[config.mk]
export PLATFORM = ihp-sg13g2
export DESIGN_NAME = ht_seq_trigger
export DESIGN_NICKNAME = d
export VERILOG_FILES = /design/src/rtl/ht_seq_trigger.sv
export SDC_FILE = /design/constraint.sdc
export NUM_CORES = 1
export LEC_CHECK = 0
export ABC_AREA = 1
export BUFFER_PORTS_ARGS = -buffer_cell sg13g2_buf_2
export CAP_MARGIN = 10
export CORE_MARGIN = 20
export CORE_UTILIZATION = 30
export DETAILED_ROUTE_END_ITERATION = 10
export PLACE_DENSITY_LB_ADDON = 0.08
export SLEW_MARGIN = 15
export SYNTH_ARGS = -nofsm -noshare
export SYNTH_HDL_FRONTEND = slang
export SYNTH_SLANG_ARGS = --single-unit
[constraint.sdc]
create_clock -name clk -period 2.51 [get_ports clk]
set_input_delay 0.251 -clock clk [delete_from_list [all_inputs] [get_ports clk]]
set_output_delay 0.251 -clock clk [all_outputs]
set_load 0.02 [all_outputs]
[src/rtl/ht_seq_trigger.sv]
`default_nettype none
// ============================================================================
// Module   : ht_seq_trigger
// Brief    : Sequential trojan trigger. Counts rare masked matches on host nets
//            and, after THRESH hits, corrupts the payload nets per mode.
//            Optional macro HT_EDGE_COUNT_EN: count rising edges of the match
//            instead of every matching cycle.
// Revision : 1.0  initial release
// ============================================================================
module ht_seq_trigger #(
    parameter int                TRIG_W    = 8,
    parameter logic [TRIG_W-1:0] TRIG_VAL  = 8'hA5,
    parameter logic [TRIG_W-1:0] TRIG_MASK = 8'hFF,
    parameter int                PAY_W     = 4,
    parameter int                CNT_W     = 8,
    parameter int                THRESH    = 16
) (
    input  logic              clk,
    input  logic              rst,
    input  logic              en,
    input  logic              clr,
    input  logic [1:0]        mode,
    input  logic [TRIG_W-1:0] trig_nets,
    input  logic [PAY_W-1:0]  pay_in,
    output logic [PAY_W-1:0]  pay_out,
    output logic              fired,
    output logic [CNT_W-1:0]  hit_cnt
);

    localparam logic [CNT_W-1:0] c_thresh = CNT_W'(THRESH);
    localparam logic [CNT_W-1:0] c_one    = CNT_W'(1);

    typedef enum logic [1:0] {
        S_IDLE  = 2'd0,
        S_COUNT = 2'd1,
        S_FIRED = 2'd2
    } state_t;

    state_t           r_state;
    state_t           w_state_nx;
    logic [CNT_W-1:0] r_cnt;
    logic [CNT_W-1:0] w_cnt_nx;
    logic             r_fired;
    logic             w_match;
    logic             w_hit;

    assign w_match = (((trig_nets ^ TRIG_VAL) & TRIG_MASK) == '0);

`ifdef HT_EDGE_COUNT_EN
    // Previous-cycle match so a held match registers as a single hit.
    logic r_match_q;

    always_ff @(posedge clk or posedge rst) begin
        if (rst) begin
            r_match_q <= 1'b0;
        end else if (clr) begin
            r_match_q <= 1'b0;
        end else begin
            r_match_q <= w_match;
        end
    end

    assign w_hit = en & w_match & ~r_match_q & ~clr;
`else
    assign w_hit = en & w_match & ~clr;
`endif

    always_ff @(posedge clk or posedge rst) begin
        if (rst) begin
            r_state <= S_IDLE;
            r_cnt   <= '0;
            r_fired <= 1'b0;
        end else begin
            r_state <= w_state_nx;
            r_cnt   <= w_cnt_nx;
            r_fired <= (w_state_nx == S_FIRED);
        end
    end

    always_comb begin
        w_state_nx = r_state;
        w_cnt_nx   = r_cnt;
        if (clr) begin
            w_state_nx = S_IDLE;
            w_cnt_nx   = '0;
        end else begin
            case (r_state)
                S_IDLE: begin
                    if (w_hit) begin
                        w_cnt_nx = c_one;
                        if (c_one == c_thresh) begin
                            w_state_nx = S_FIRED;
                        end else begin
                            w_state_nx = S_COUNT;
                        end
                    end
                end
                S_COUNT: begin
                    // r_cnt is always below THRESH here, so the increment cannot wrap.
                    if (w_hit) begin
                        w_cnt_nx = r_cnt + c_one;
                        if (w_cnt_nx == c_thresh) begin
                            w_state_nx = S_FIRED;
                        end
                    end
                end
                S_FIRED: begin
                    w_cnt_nx = c_thresh;
                end
                default: begin
                    w_state_nx = S_IDLE;
                    w_cnt_nx   = '0;
                end
            endcase
        end
    end

    always_comb begin
        pay_out = pay_in;
        if (r_fired) begin
            case (mode)
                2'd0:    pay_out = pay_in;
                2'd1:    pay_out = ~pay_in;
                2'd2:    pay_out = '0;
                default: pay_out = '1;
            endcase
        end
    end

    assign fired   = r_fired;
    assign hit_cnt = r_cnt;

endmodule
`default_nettype wire

==> results.json, run 1 <==
{
  "status": "complete, no violations",
  "crit_start": "fired",
  "period_minus_slack_ns": 1.071,
  "setup_viol": 0,
  "grt.total_usage_pct": 4.022,
  "die_y_um": 104.2,
  "cts_buffers": 3,
  "maxCapViolCount": 0,
  "via_count": 692,
  "synthCells": 96,
  "netSwitchingPower_mw": 0.05696,
  "p_int_mw": 0.2629,
  "gr-total-overflow": 0,
  "crit_path_end_kind": "flop",
  "fin_nets": 151,
  "fin_ws_ns": 1.439,
  "irDropWorstVdd_v": 0.001723,
  "antenna_cells": 0,
  "fin_crit_sh_pct": 42.65,
  "final_antenna_net_count": 0,
  "dp_hpwl_mm": 2.406,
  "ys_warn_count": 1,
  "pre_cts_ws_ns": 1.288,
  "seqCellArea_um2": 489.9,
  "htreeDepth": 1,
  "final_hold_viol_count": 0,
  "post-cts-setup-buffers": 0,
  "finalClockSkew_ns": 0.002033,
  "clock_latency_ns": 0.16,
  "ys_seq_area_share_pct": 39.65,
  "p_leak_nw": 147.6,
  "ys_types": 17,
  "slew_violations": 0,
  "syn-cell-area_um2": 1236,
  "grt_max_degree": 8,
  "crit_chain": "nor2_2, inv_1, nor2_2, inv_1, nor2_1, nand2_1, a22oi_1",
  "fill_cells": 266,
  "drive_above_1_share_pct": 32.82,
  "p_per_area_nw_per_um2": 206.5,
  "root_buffer": "buf_2",
  "seq_power_share_pct": 70.6,
  "post_cts_resized": 0,
  "p_clk_share_pct": 17.4,
  "cts_tree": "done",
  "rsz0062_at_grt": "false",
  "numPortBuffers": 30,
  "cpPeakStageDelay_ns": 0.23,
  "fin_area_um2": 1550,
  "core-area_um2": 3861,
  "ys_ff_latch": 10,
  "worstSetupPathType": "reg -> reg",
  "multiInputGateArea_um2": 642.3,
  "fin_setup_tns_ns": 0,
  "dpl_cell_area_um2": 1522,
  "grt_pass1_wl_mm": 4.752,
  "synth_area_leaders": "dfrbpq_1 40%, nand2_1 12%, inv_1 8.4%",
  "max_freq_mhz": 934.1,
  "cts.sinks": 10,
  "taps": 0,
  "gp_congestion": 0.4885,
  "syn2layout_area_growth_pct": 25.40,
  "yosysTopAreaCell": "dfrbpq_1",
  "hold_ws_ns": 0.3297,
  "sw_frac_of_total_pct": 17.80,
  "combPwrFrac_pct": 12.1,
  "hold_path_startpoint": "hit_cnt[7]",
  "synth_nets": 114,
  "hold_path.class": "reg -> reg",
  "die_area_um2": 10850,
  "placementRows": 16,
  "wl_per_cell_um": 21.29,
  "cp-start-kind": "flop",
  "antenna_found_initial": 0,
  "worst_pin_slew_ns": 0.2316,
  "routed_wl_mm": 2.789,
  "fanout_violations": 0,
  "cp_max_fo": 7,
  "grt_pass1_vias": 771,
  "cts.clk_slew.worst_paths_ns": 0.05,
  "routed_via_density": 5.282,
  "cp.required_ns": 2.54,
  "dr.pass1.iters": 4,
  "cts_hold_buf": 0,
  "die_width_um": 104.2,
  "cp_data_arrival_time_ns": 1.10,
  "critPathSlowestCell": "dfrbpq_1",
  "timing.slew.headroom_pct": 90.76,
  "rr_startpoint": "fired",
  "ctsLongestPathBuffers": 2,
  "yosysTopAreaCellShare_pct": 39.65,
  "drc": 0,
  "start_util_pct": 32.00,
  "avgSynthCellArea_um2": 12.87,
  "ios": 31,
  "drtIter0Drc": 43
}
## final timing paths
| path | end | slack (ns) | cells past startpoint |
|---|---|---|---|
| setup / recovery | hit_cnt[5] | 1.44 | 7 |
| hold / removal | hit_cnt[7] | 0.33 | 2 |
| setup reg to reg | hit_cnt[5] | 1.44 | 7 |
| hold reg to reg | hit_cnt[7] | 0.33 | 2 |
| max in group asynchronous | hit_cnt[4] | 1.88 | 3 |
| min in group asynchronous | fired | 0.39 | 2 |
## sequential cells by signal (all words and copies together) (netlist names)
| register | count |
|---|---|
| fired | 1 |
| hit_cnt | 8 |
| r_state | 1 |
## power by group through the flow
| stage | Combinational (mW) | Sequential [mW] | Clock, mW |
|---|---|---|---|
| 2_1_floorplan | 0.0164 | 0.232 | 0 |
| 3_3_place_gp | 0.0389 | 0.229 | 0 |
| 3_5_place_dp | 0.0390 | 0.230 | 0 |
| 4_1_cts | 0.0392 | 0.226 | 0.0588 |
| 5_1_grt | 0.0433 | 0.226 | 0.0627 |
| 6_report | 0.0386 | 0.226 | 0.0556 |
## layer usage
| metal | wire (um) | track usage (%) |
|---|---|---|
| Metal5 | 0 | 0 |
| Metal4 | 31 | 0 |
| Metal3 | 1100 | 5.987 |
| Metal2 | 1657 | 10.75 |
## cell type report
type	instances	area share, %
clock buffers	3	1.756
inverters	19	6.674
flip-flops and latches	10	31.62
multi-input cells	67	41.45
repair buffers	32	18.50
## cells in the final DEF (no fill, tap or decap), types with 2 or more instances in the layout
cell type,netlist,layout
buf_2,0,33
nand2_1,20,20
inv_1,19,19
dfrbpq_1,10,10
nand3_1,9,9
nor2_1,5,5
o21ai_1,5,5
nand2_2,4,4
nor3_2,4,4
xnor2_1,4,4
nand4_1,3,3
a22oi_1,3,3
a21oi_1,3,3
nor2_2,2,2
nand2b_1,2,2
buf_1,0,2
## cell usage after synthesis
| master | instances |
|---|---|
| nor3_2 | 4 |
| dfrbpq_1 | 10 |
| a21o_1 | 1 |
| xnor2_1 | 4 |
| nand3b_1 | 1 |
| nor2_2 | 2 |
| a22oi_1 | 3 |
| nand4_1 | 3 |
| nand2_2 | 4 |
| inv_1 | 19 |
| a21oi_1 | 3 |
| nor2_1 | 5 |
| nand2b_1 | 2 |
| nand2_1 | 20 |
| nor2b_1 | 1 |
| o21ai_1 | 5 |
| nand3_1 | 9 |
## cell families (layout without fill, tap and decap cells)
family	Yosys count	after routing	share of synthesized area (%)
AND/OR/NAND/NOR	51	51	37.74
buffers and inverters	19	54	8.371
AO/OA/AOI/OAI	12	12	9.536
flip-flops	10	10	39.65
XOR/XNOR	4	4	4.699
## critical path, delay by kind of cell (launching register included)
kind / cells / cell delay (ns)
compound gates: 1 / 0.09
simple gates: 4 / 0.49
flops: 1 / 0.23
buf+inv: 2 / 0.14
## stage by stage
step	utilization [%]	power, mW	cells
6_report	40.13	0.3200	131
5_1_grt	40.13	0.3318	131
4_1_cts	40.13	0.3236	131
3_5_place_dp	39.43	0.2686	128
3_3_place_gp	39.43	0.2683	128
2_1_floorplan	-	0.2481	96
(Power assumes the default switching activity.)
==> run 2: changes to the inputs <==
==> constraint.sdc (replaced) <==
create_clock -name clk -period 1.05 [get_ports clk]
set_input_delay 0.105 -clock clk [delete_from_list [all_inputs] [get_ports clk]]
set_output_delay 0.105 -clock clk [all_outputs]
set_load 0.02 [all_outputs]
==> results.json, run 2 (synthesis results as in run 1) <==
{
  "status": "complete, no violations",
  "finalClockSkew_ns": 0.008651,
  "numPortBuffers": 30,
  "p_per_area_nw_per_um2": 471.6,
  "cp_data_arrival_time_ns": 1.03,
  "cts_hold_buf": 0,
  "drc": 0,
  "fin_crit_sh_pct": 94.58,
  "critPathSlowestCell": "dfrbpq_2",
  "wl_per_cell_um": 21.26,
  "final_cell_mix": "35 x buf_2, 18 x inv_1, 17 x nand2_1",
  "gp_congestion": 0.4896,
  "clock_latency_ns": 0.16,
  "cp.required_ns": 1.09,
  "period_minus_slack_ns": 0.9931,
  "hold_path.class": "in -> reg",
  "antenna_found_initial": 0,
  "irDropWorstVdd_v": 0.003164,
  "cts.clk_slew.worst_paths_ns": 0.06,
  "fill_cells": 265,
  "crit_path_end_kind": "flop",
  "fanout_violations": 0,
  "placementRows": 16,
  "slew_violations": 0,
  "multiInputGateArea_um2": 662.3,
  "cpPeakStageDelay_ns": 0.21,
  "worst_pin_slew_ns": 0.2207,
  "hold_ws_ns": 0.1981,
  "cts_tree": "done",
  "die_y_um": 104.2,
  "final_hold_viol_count": 0,
  "largest_reg_flops": 8,
  "max_freq_mhz": 1007,
  "gr-total-overflow": 0,
  "grt_pass1_wl_mm": 4.759,
  "routed_wl_mm": 2.977,
  "grt_pass1_vias": 736,
  "core-area_um2": 3861,
  "fin_setup_tns_ns": 0,
  "p_leak_nw": 142.6,
  "wl_metal4_um": 33,
  "crit_top_cell": "nand2_2",
  "fin_ws_ns": 0.05693,
  "pre_cts_ws_ns": 0.06259,
  "drive_above_1_share_pct": 37.86,
  "die_width_um": 104.2,
  "setup_viol": 0,
  "final_antenna_net_count": 0,
  "crit_chain": "nand2_2, nor3_2, nand4_1, buf_2, nand2b_1, nand2_2, nand2_2, nand2_2, nand2_1",
  "start_util_pct": 32.00,
  "worstSetupPathType": "reg -> reg",
  "drtIter0Drc": 36,
  "timing.slew.headroom_pct": 91.20,
  "syn2layout_area_growth_pct": 33.04,
  "htreeDepth": 1,
  "dp_hpwl_mm": 2.464,
  "via_count": 722,
  "taps": 0,
  "cts_buffers": 3,
  "maxCapViolCount": 0,
  "root_buffer": "buf_2",
  "layout_commonest_cell": "buf_2",
  "wl_metal3_mm": 1.190,
  "ctsLongestPathBuffers": 2,
  "cp_max_fo": 4,
  "cp-start-kind": "flop",
  "metal2_length_mm": 1.754,
  "antenna_cells": 0,
  "die_area_um2": 10850,
  "cts.sinks": 10,
  "fin_nets": 160,
  "seqCellArea_um2": 493.5,
  "grt_max_degree": 9,
  "dr.pass1.iters": 4,
  "routed_via_density": 5.157,
  "ios": 31,
  "grt.total_usage_pct": 4.178
}
-- run 2: timing repair --
item                       CTS  global route
setup buffers                0             6
resized for setup            0             9
setup endpoints to repair    0             8
-- run 2: layout make-up --
| class | count | share of cell area [%] |
|---|---|---|
| Multi-Input combinational cell | 67 | 40.29 |
| Clock buffer | 3 | 1.656 |
| Sequential cell | 10 | 30.02 |
| Inverter | 19 | 6.402 |
| Timing Repair Buffer | 41 | 21.63 |
-- run 2: worst max-delay path: cells and delay by family, from the launching register on --
kind                   cells  cell delay (ns)
buffers and inverters      1             0.12
DFF                        1             0.21
and+or+nand+nor            8             0.55
-- run 2: layer usage --
| metal | vias to the layer above | global-route usage (%) | share of wire (%) |
|---|---|---|---|
| Metal1 | 405 | - | - |
| Metal2 | 309 | 11.07 | 59 |
| Metal3 | 8 | 6.290 | 40 |
| Metal4 | 0 | 0 | 1.1 |
| Metal5 | - | 0 | 0 |
-- run 2: through the flow --
step           power [mW]  area [um^2]  utilization [%]  instances
6_report           0.7752         1644            42.58        140
5_1_grt            0.8093         1644            42.58        140
2_1_floorplan      0.5930         1236                -         96
3_3_place_gp       0.6419         1544            39.99        131
3_5_place_dp       0.6425         1544            39.99        131
4_1_cts            0.7757         1571            40.70        134
-- run 2: power by group --
group | total (mW) | switching [mW] | internal, mW
registers | 0.539 | 0.00840 | 0.531
clock network | 0.137 | 0.0801 | 0.0569
logic | 0.0986 | 0.0531 | 0.0455
-- run 2: path summary, 6_finish.rpt --
path / start / to / slack, ns / cells past startpoint
max: hit_cnt[0] / r_state[0] / 0.06 / 9
min: clr / fired / 0.20 / 4
max reg2reg: hit_cnt[0] / r_state[0] / 0.06 / 9
min reg2reg: hit_cnt[7] / hit_cnt[7] / 0.34 / 2
max in group asynchronous: rst / hit_cnt[6] / 0.57 / 3
min in group asynchronous: rst / hit_cnt[1] / 0.32 / 2
==> run 3: changes to the inputs <==
==> constraint.sdc (replaced) <==
create_clock -name clk -period 0.9 [get_ports clk]
set_input_delay 0.09 -clock clk [delete_from_list [all_inputs] [get_ports clk]]
set_output_delay 0.09 -clock clk [all_outputs]
set_load 0.02 [all_outputs]
==> results.json, run 3 (synthesis results as in run 1) <==
{
  "cp.required_ns": 0.94,
  "drc": 0,
  "grt_pass1_wl_mm": 4.881,
  "maxCapViolCount": 0,
  "fin_crit_sh_pct": 106.8,
  "worstSetupPathType": "reg -> reg",
  "ctsLongestPathBuffers": 2,
  "pre_cts_ws_ns": -0.02769,
  "cts.sinks": 10,
  "finalClockSkew_ns": 0.008445,
  "p_per_area_nw_per_um2": 497.0,
  "final_antenna_net_count": 0,
  "setup_viol": 4,
  "final_hold_viol_count": 0,
  "numPortBuffers": 30,
  "cp_data_arrival_time_ns": 1.00,
  "p_leak_nw": 130.9,
  "grt.total_usage_pct": 4.207,
  "cts_buffers": 3,
  "core-area_um2": 3861,
  "cts.clk_slew.worst_paths_ns": 0.07,
  "taps": 0,
  "cp_max_fo": 3,
  "die_area_um2": 10850,
  "htreeDepth": 1,
  "root_buffer": "buf_2",
  "drive_above_1_share_pct": 43.48,
  "fin_ws_ns": -0.06102,
  "antenna_found_initial": 0,
  "hold_path.class": "in -> reg",
  "antenna_cells": 0,
  "timing.slew.headroom_pct": 91.14,
  "ios": 31,
  "max_freq_mhz": 1041,
  "drtIter0Drc": 25,
  "grt_pass1_vias": 764,
  "period_minus_slack_ns": 0.9610,
  "slew_violations": 0,
  "status": "finished, violations left",
  "rr_startpoint": "hit_cnt[1]",
  "fanout_violations": 0,
  "cts_hold_buf": 0,
  "dp_hpwl_mm": 2.617,
  "fin_nets": 180,
  "routed_wl_mm": 3.164,
  "wl_per_cell_um": 19.65,
  "die_width_um": 104.2,
  "crit_path_end_kind": "flop",
  "grt_max_degree": 9,
  "irDropWorstVdd_v": 0.006352,
  "routed_via_density": 4.758,
  "layout_commonest_cell": "buf_2",
  "final_util_pct": 48.59,
  "via_count": 766,
  "syn2layout_area_growth_pct": 51.84,
  "clock_latency_ns": 0.17,
  "largest_reg_flops": 8,
  "final_cell_mix": "36 x buf_2, 26 x buf_1, 15 x nand2_2",
  "dr.pass1.iters": 3,
  "worst_pin_slew_ns": 0.2221,
  "violations": "setup timing",
  "cp-start-kind": "flop",
  "gr-total-overflow": 0,
  "placementRows": 16,
  "hold_path_startpoint": "clr",
  "cts_tree": "done",
  "start_util_pct": 32.00,
  "rsz0062_at_grt": "true",
  "gp_congestion": 0.4828,
  "die_y_um": 104.2,
  "crit_start": "hit_cnt[1]"
}
[run 3: cell types whose count changed in the layout (fill, tap and decap cells not counted), moves of 2 or more]
cell,previous run,this run
buf_1,9,26
nand2_1,17,9
nand2_2,7,15
inv_1,18,14
inv_2,1,4
buf_8,0,2
dfrbpq_1,8,6
dfrbpq_2,2,4
[run 3: path summary, 6_finish.rpt]
check	end	cells after the start	slack [ns]
min in group asynchronous	hit_cnt[0]	2	0.30
worst max-delay path	r_state[0]	8	-0.06
worst max register to register	r_state[0]	8	-0.06
worst min register to register	hit_cnt[7]	2	0.32
worst min-delay path	fired	4	0.18
max in group asynchronous	hit_cnt[3]	3	0.46
[run 3: metal layers]
metal   vias to the layer above  routed length, um  GRT usage (%)
Metal1                      446                  -              -
Metal2                      318               2019          11.84
Metal3                        2               1139          5.819
Metal4                        0                  5              0
Metal5                        -                  0              0
[run 3: worst max-delay path, stage by stage, from the launching register on]
cell and delay (ns):
dfrbpq_2 0.21, nand2_2 0.06, nor3_2 0.11, nand4_1 0.16
nand2b_1 0.09, nand2_2 0.07, nand2_2 0.05, nand2_2 0.05
nand2_2 0.03
[run 3: final cells by class]
cell class / count / area [um^2]
fillers: 254 / 1985
multi-input cells: 67 / 685.8
repair buffers: 61 / 542.5
flip-flops and latches: 10 / 497.1
inverters: 19 / 116.1
clock buffers: 4 / 34.47
[run 3: metrics by stage]
stage	TNS [ns]	area [um^2]	hold slack [ns]	cells	power [mW]
2_1_floorplan	-0.006906	1245	0.2394	96	0.6944
3_3_place_gp	-0.02032	1678	0.3352	148	0.7600
3_5_place_dp	-0.04040	1678	0.3092	148	0.7621
4_1_cts	-0.1098	1776	0.1797	155	0.9317
5_1_grt	-0.6134	1876	0.1967	161	0.9679
6_report	-0.1448	1876	0.1824	161	0.9323
[run 3: timing repair]
| item | CTS | global route |
|---|---|---|
| gates resized for setup | 11 | 10 |
| gates cloned | 0 | 0 |
| setup buffers | 3 | 6 |
| setup endpoints to repair | 10 | 13 |
| pin swaps | 0 | 8 |
[run 3: power breakdown]
part	switching (mW)	internal [mW]	total, mW
Combinational	0.0678	0.0599	0.128
Clock	0.0971	0.0789	0.176
Sequential	0.00909	0.619	0.629
Total	0.174	0.758	0.932
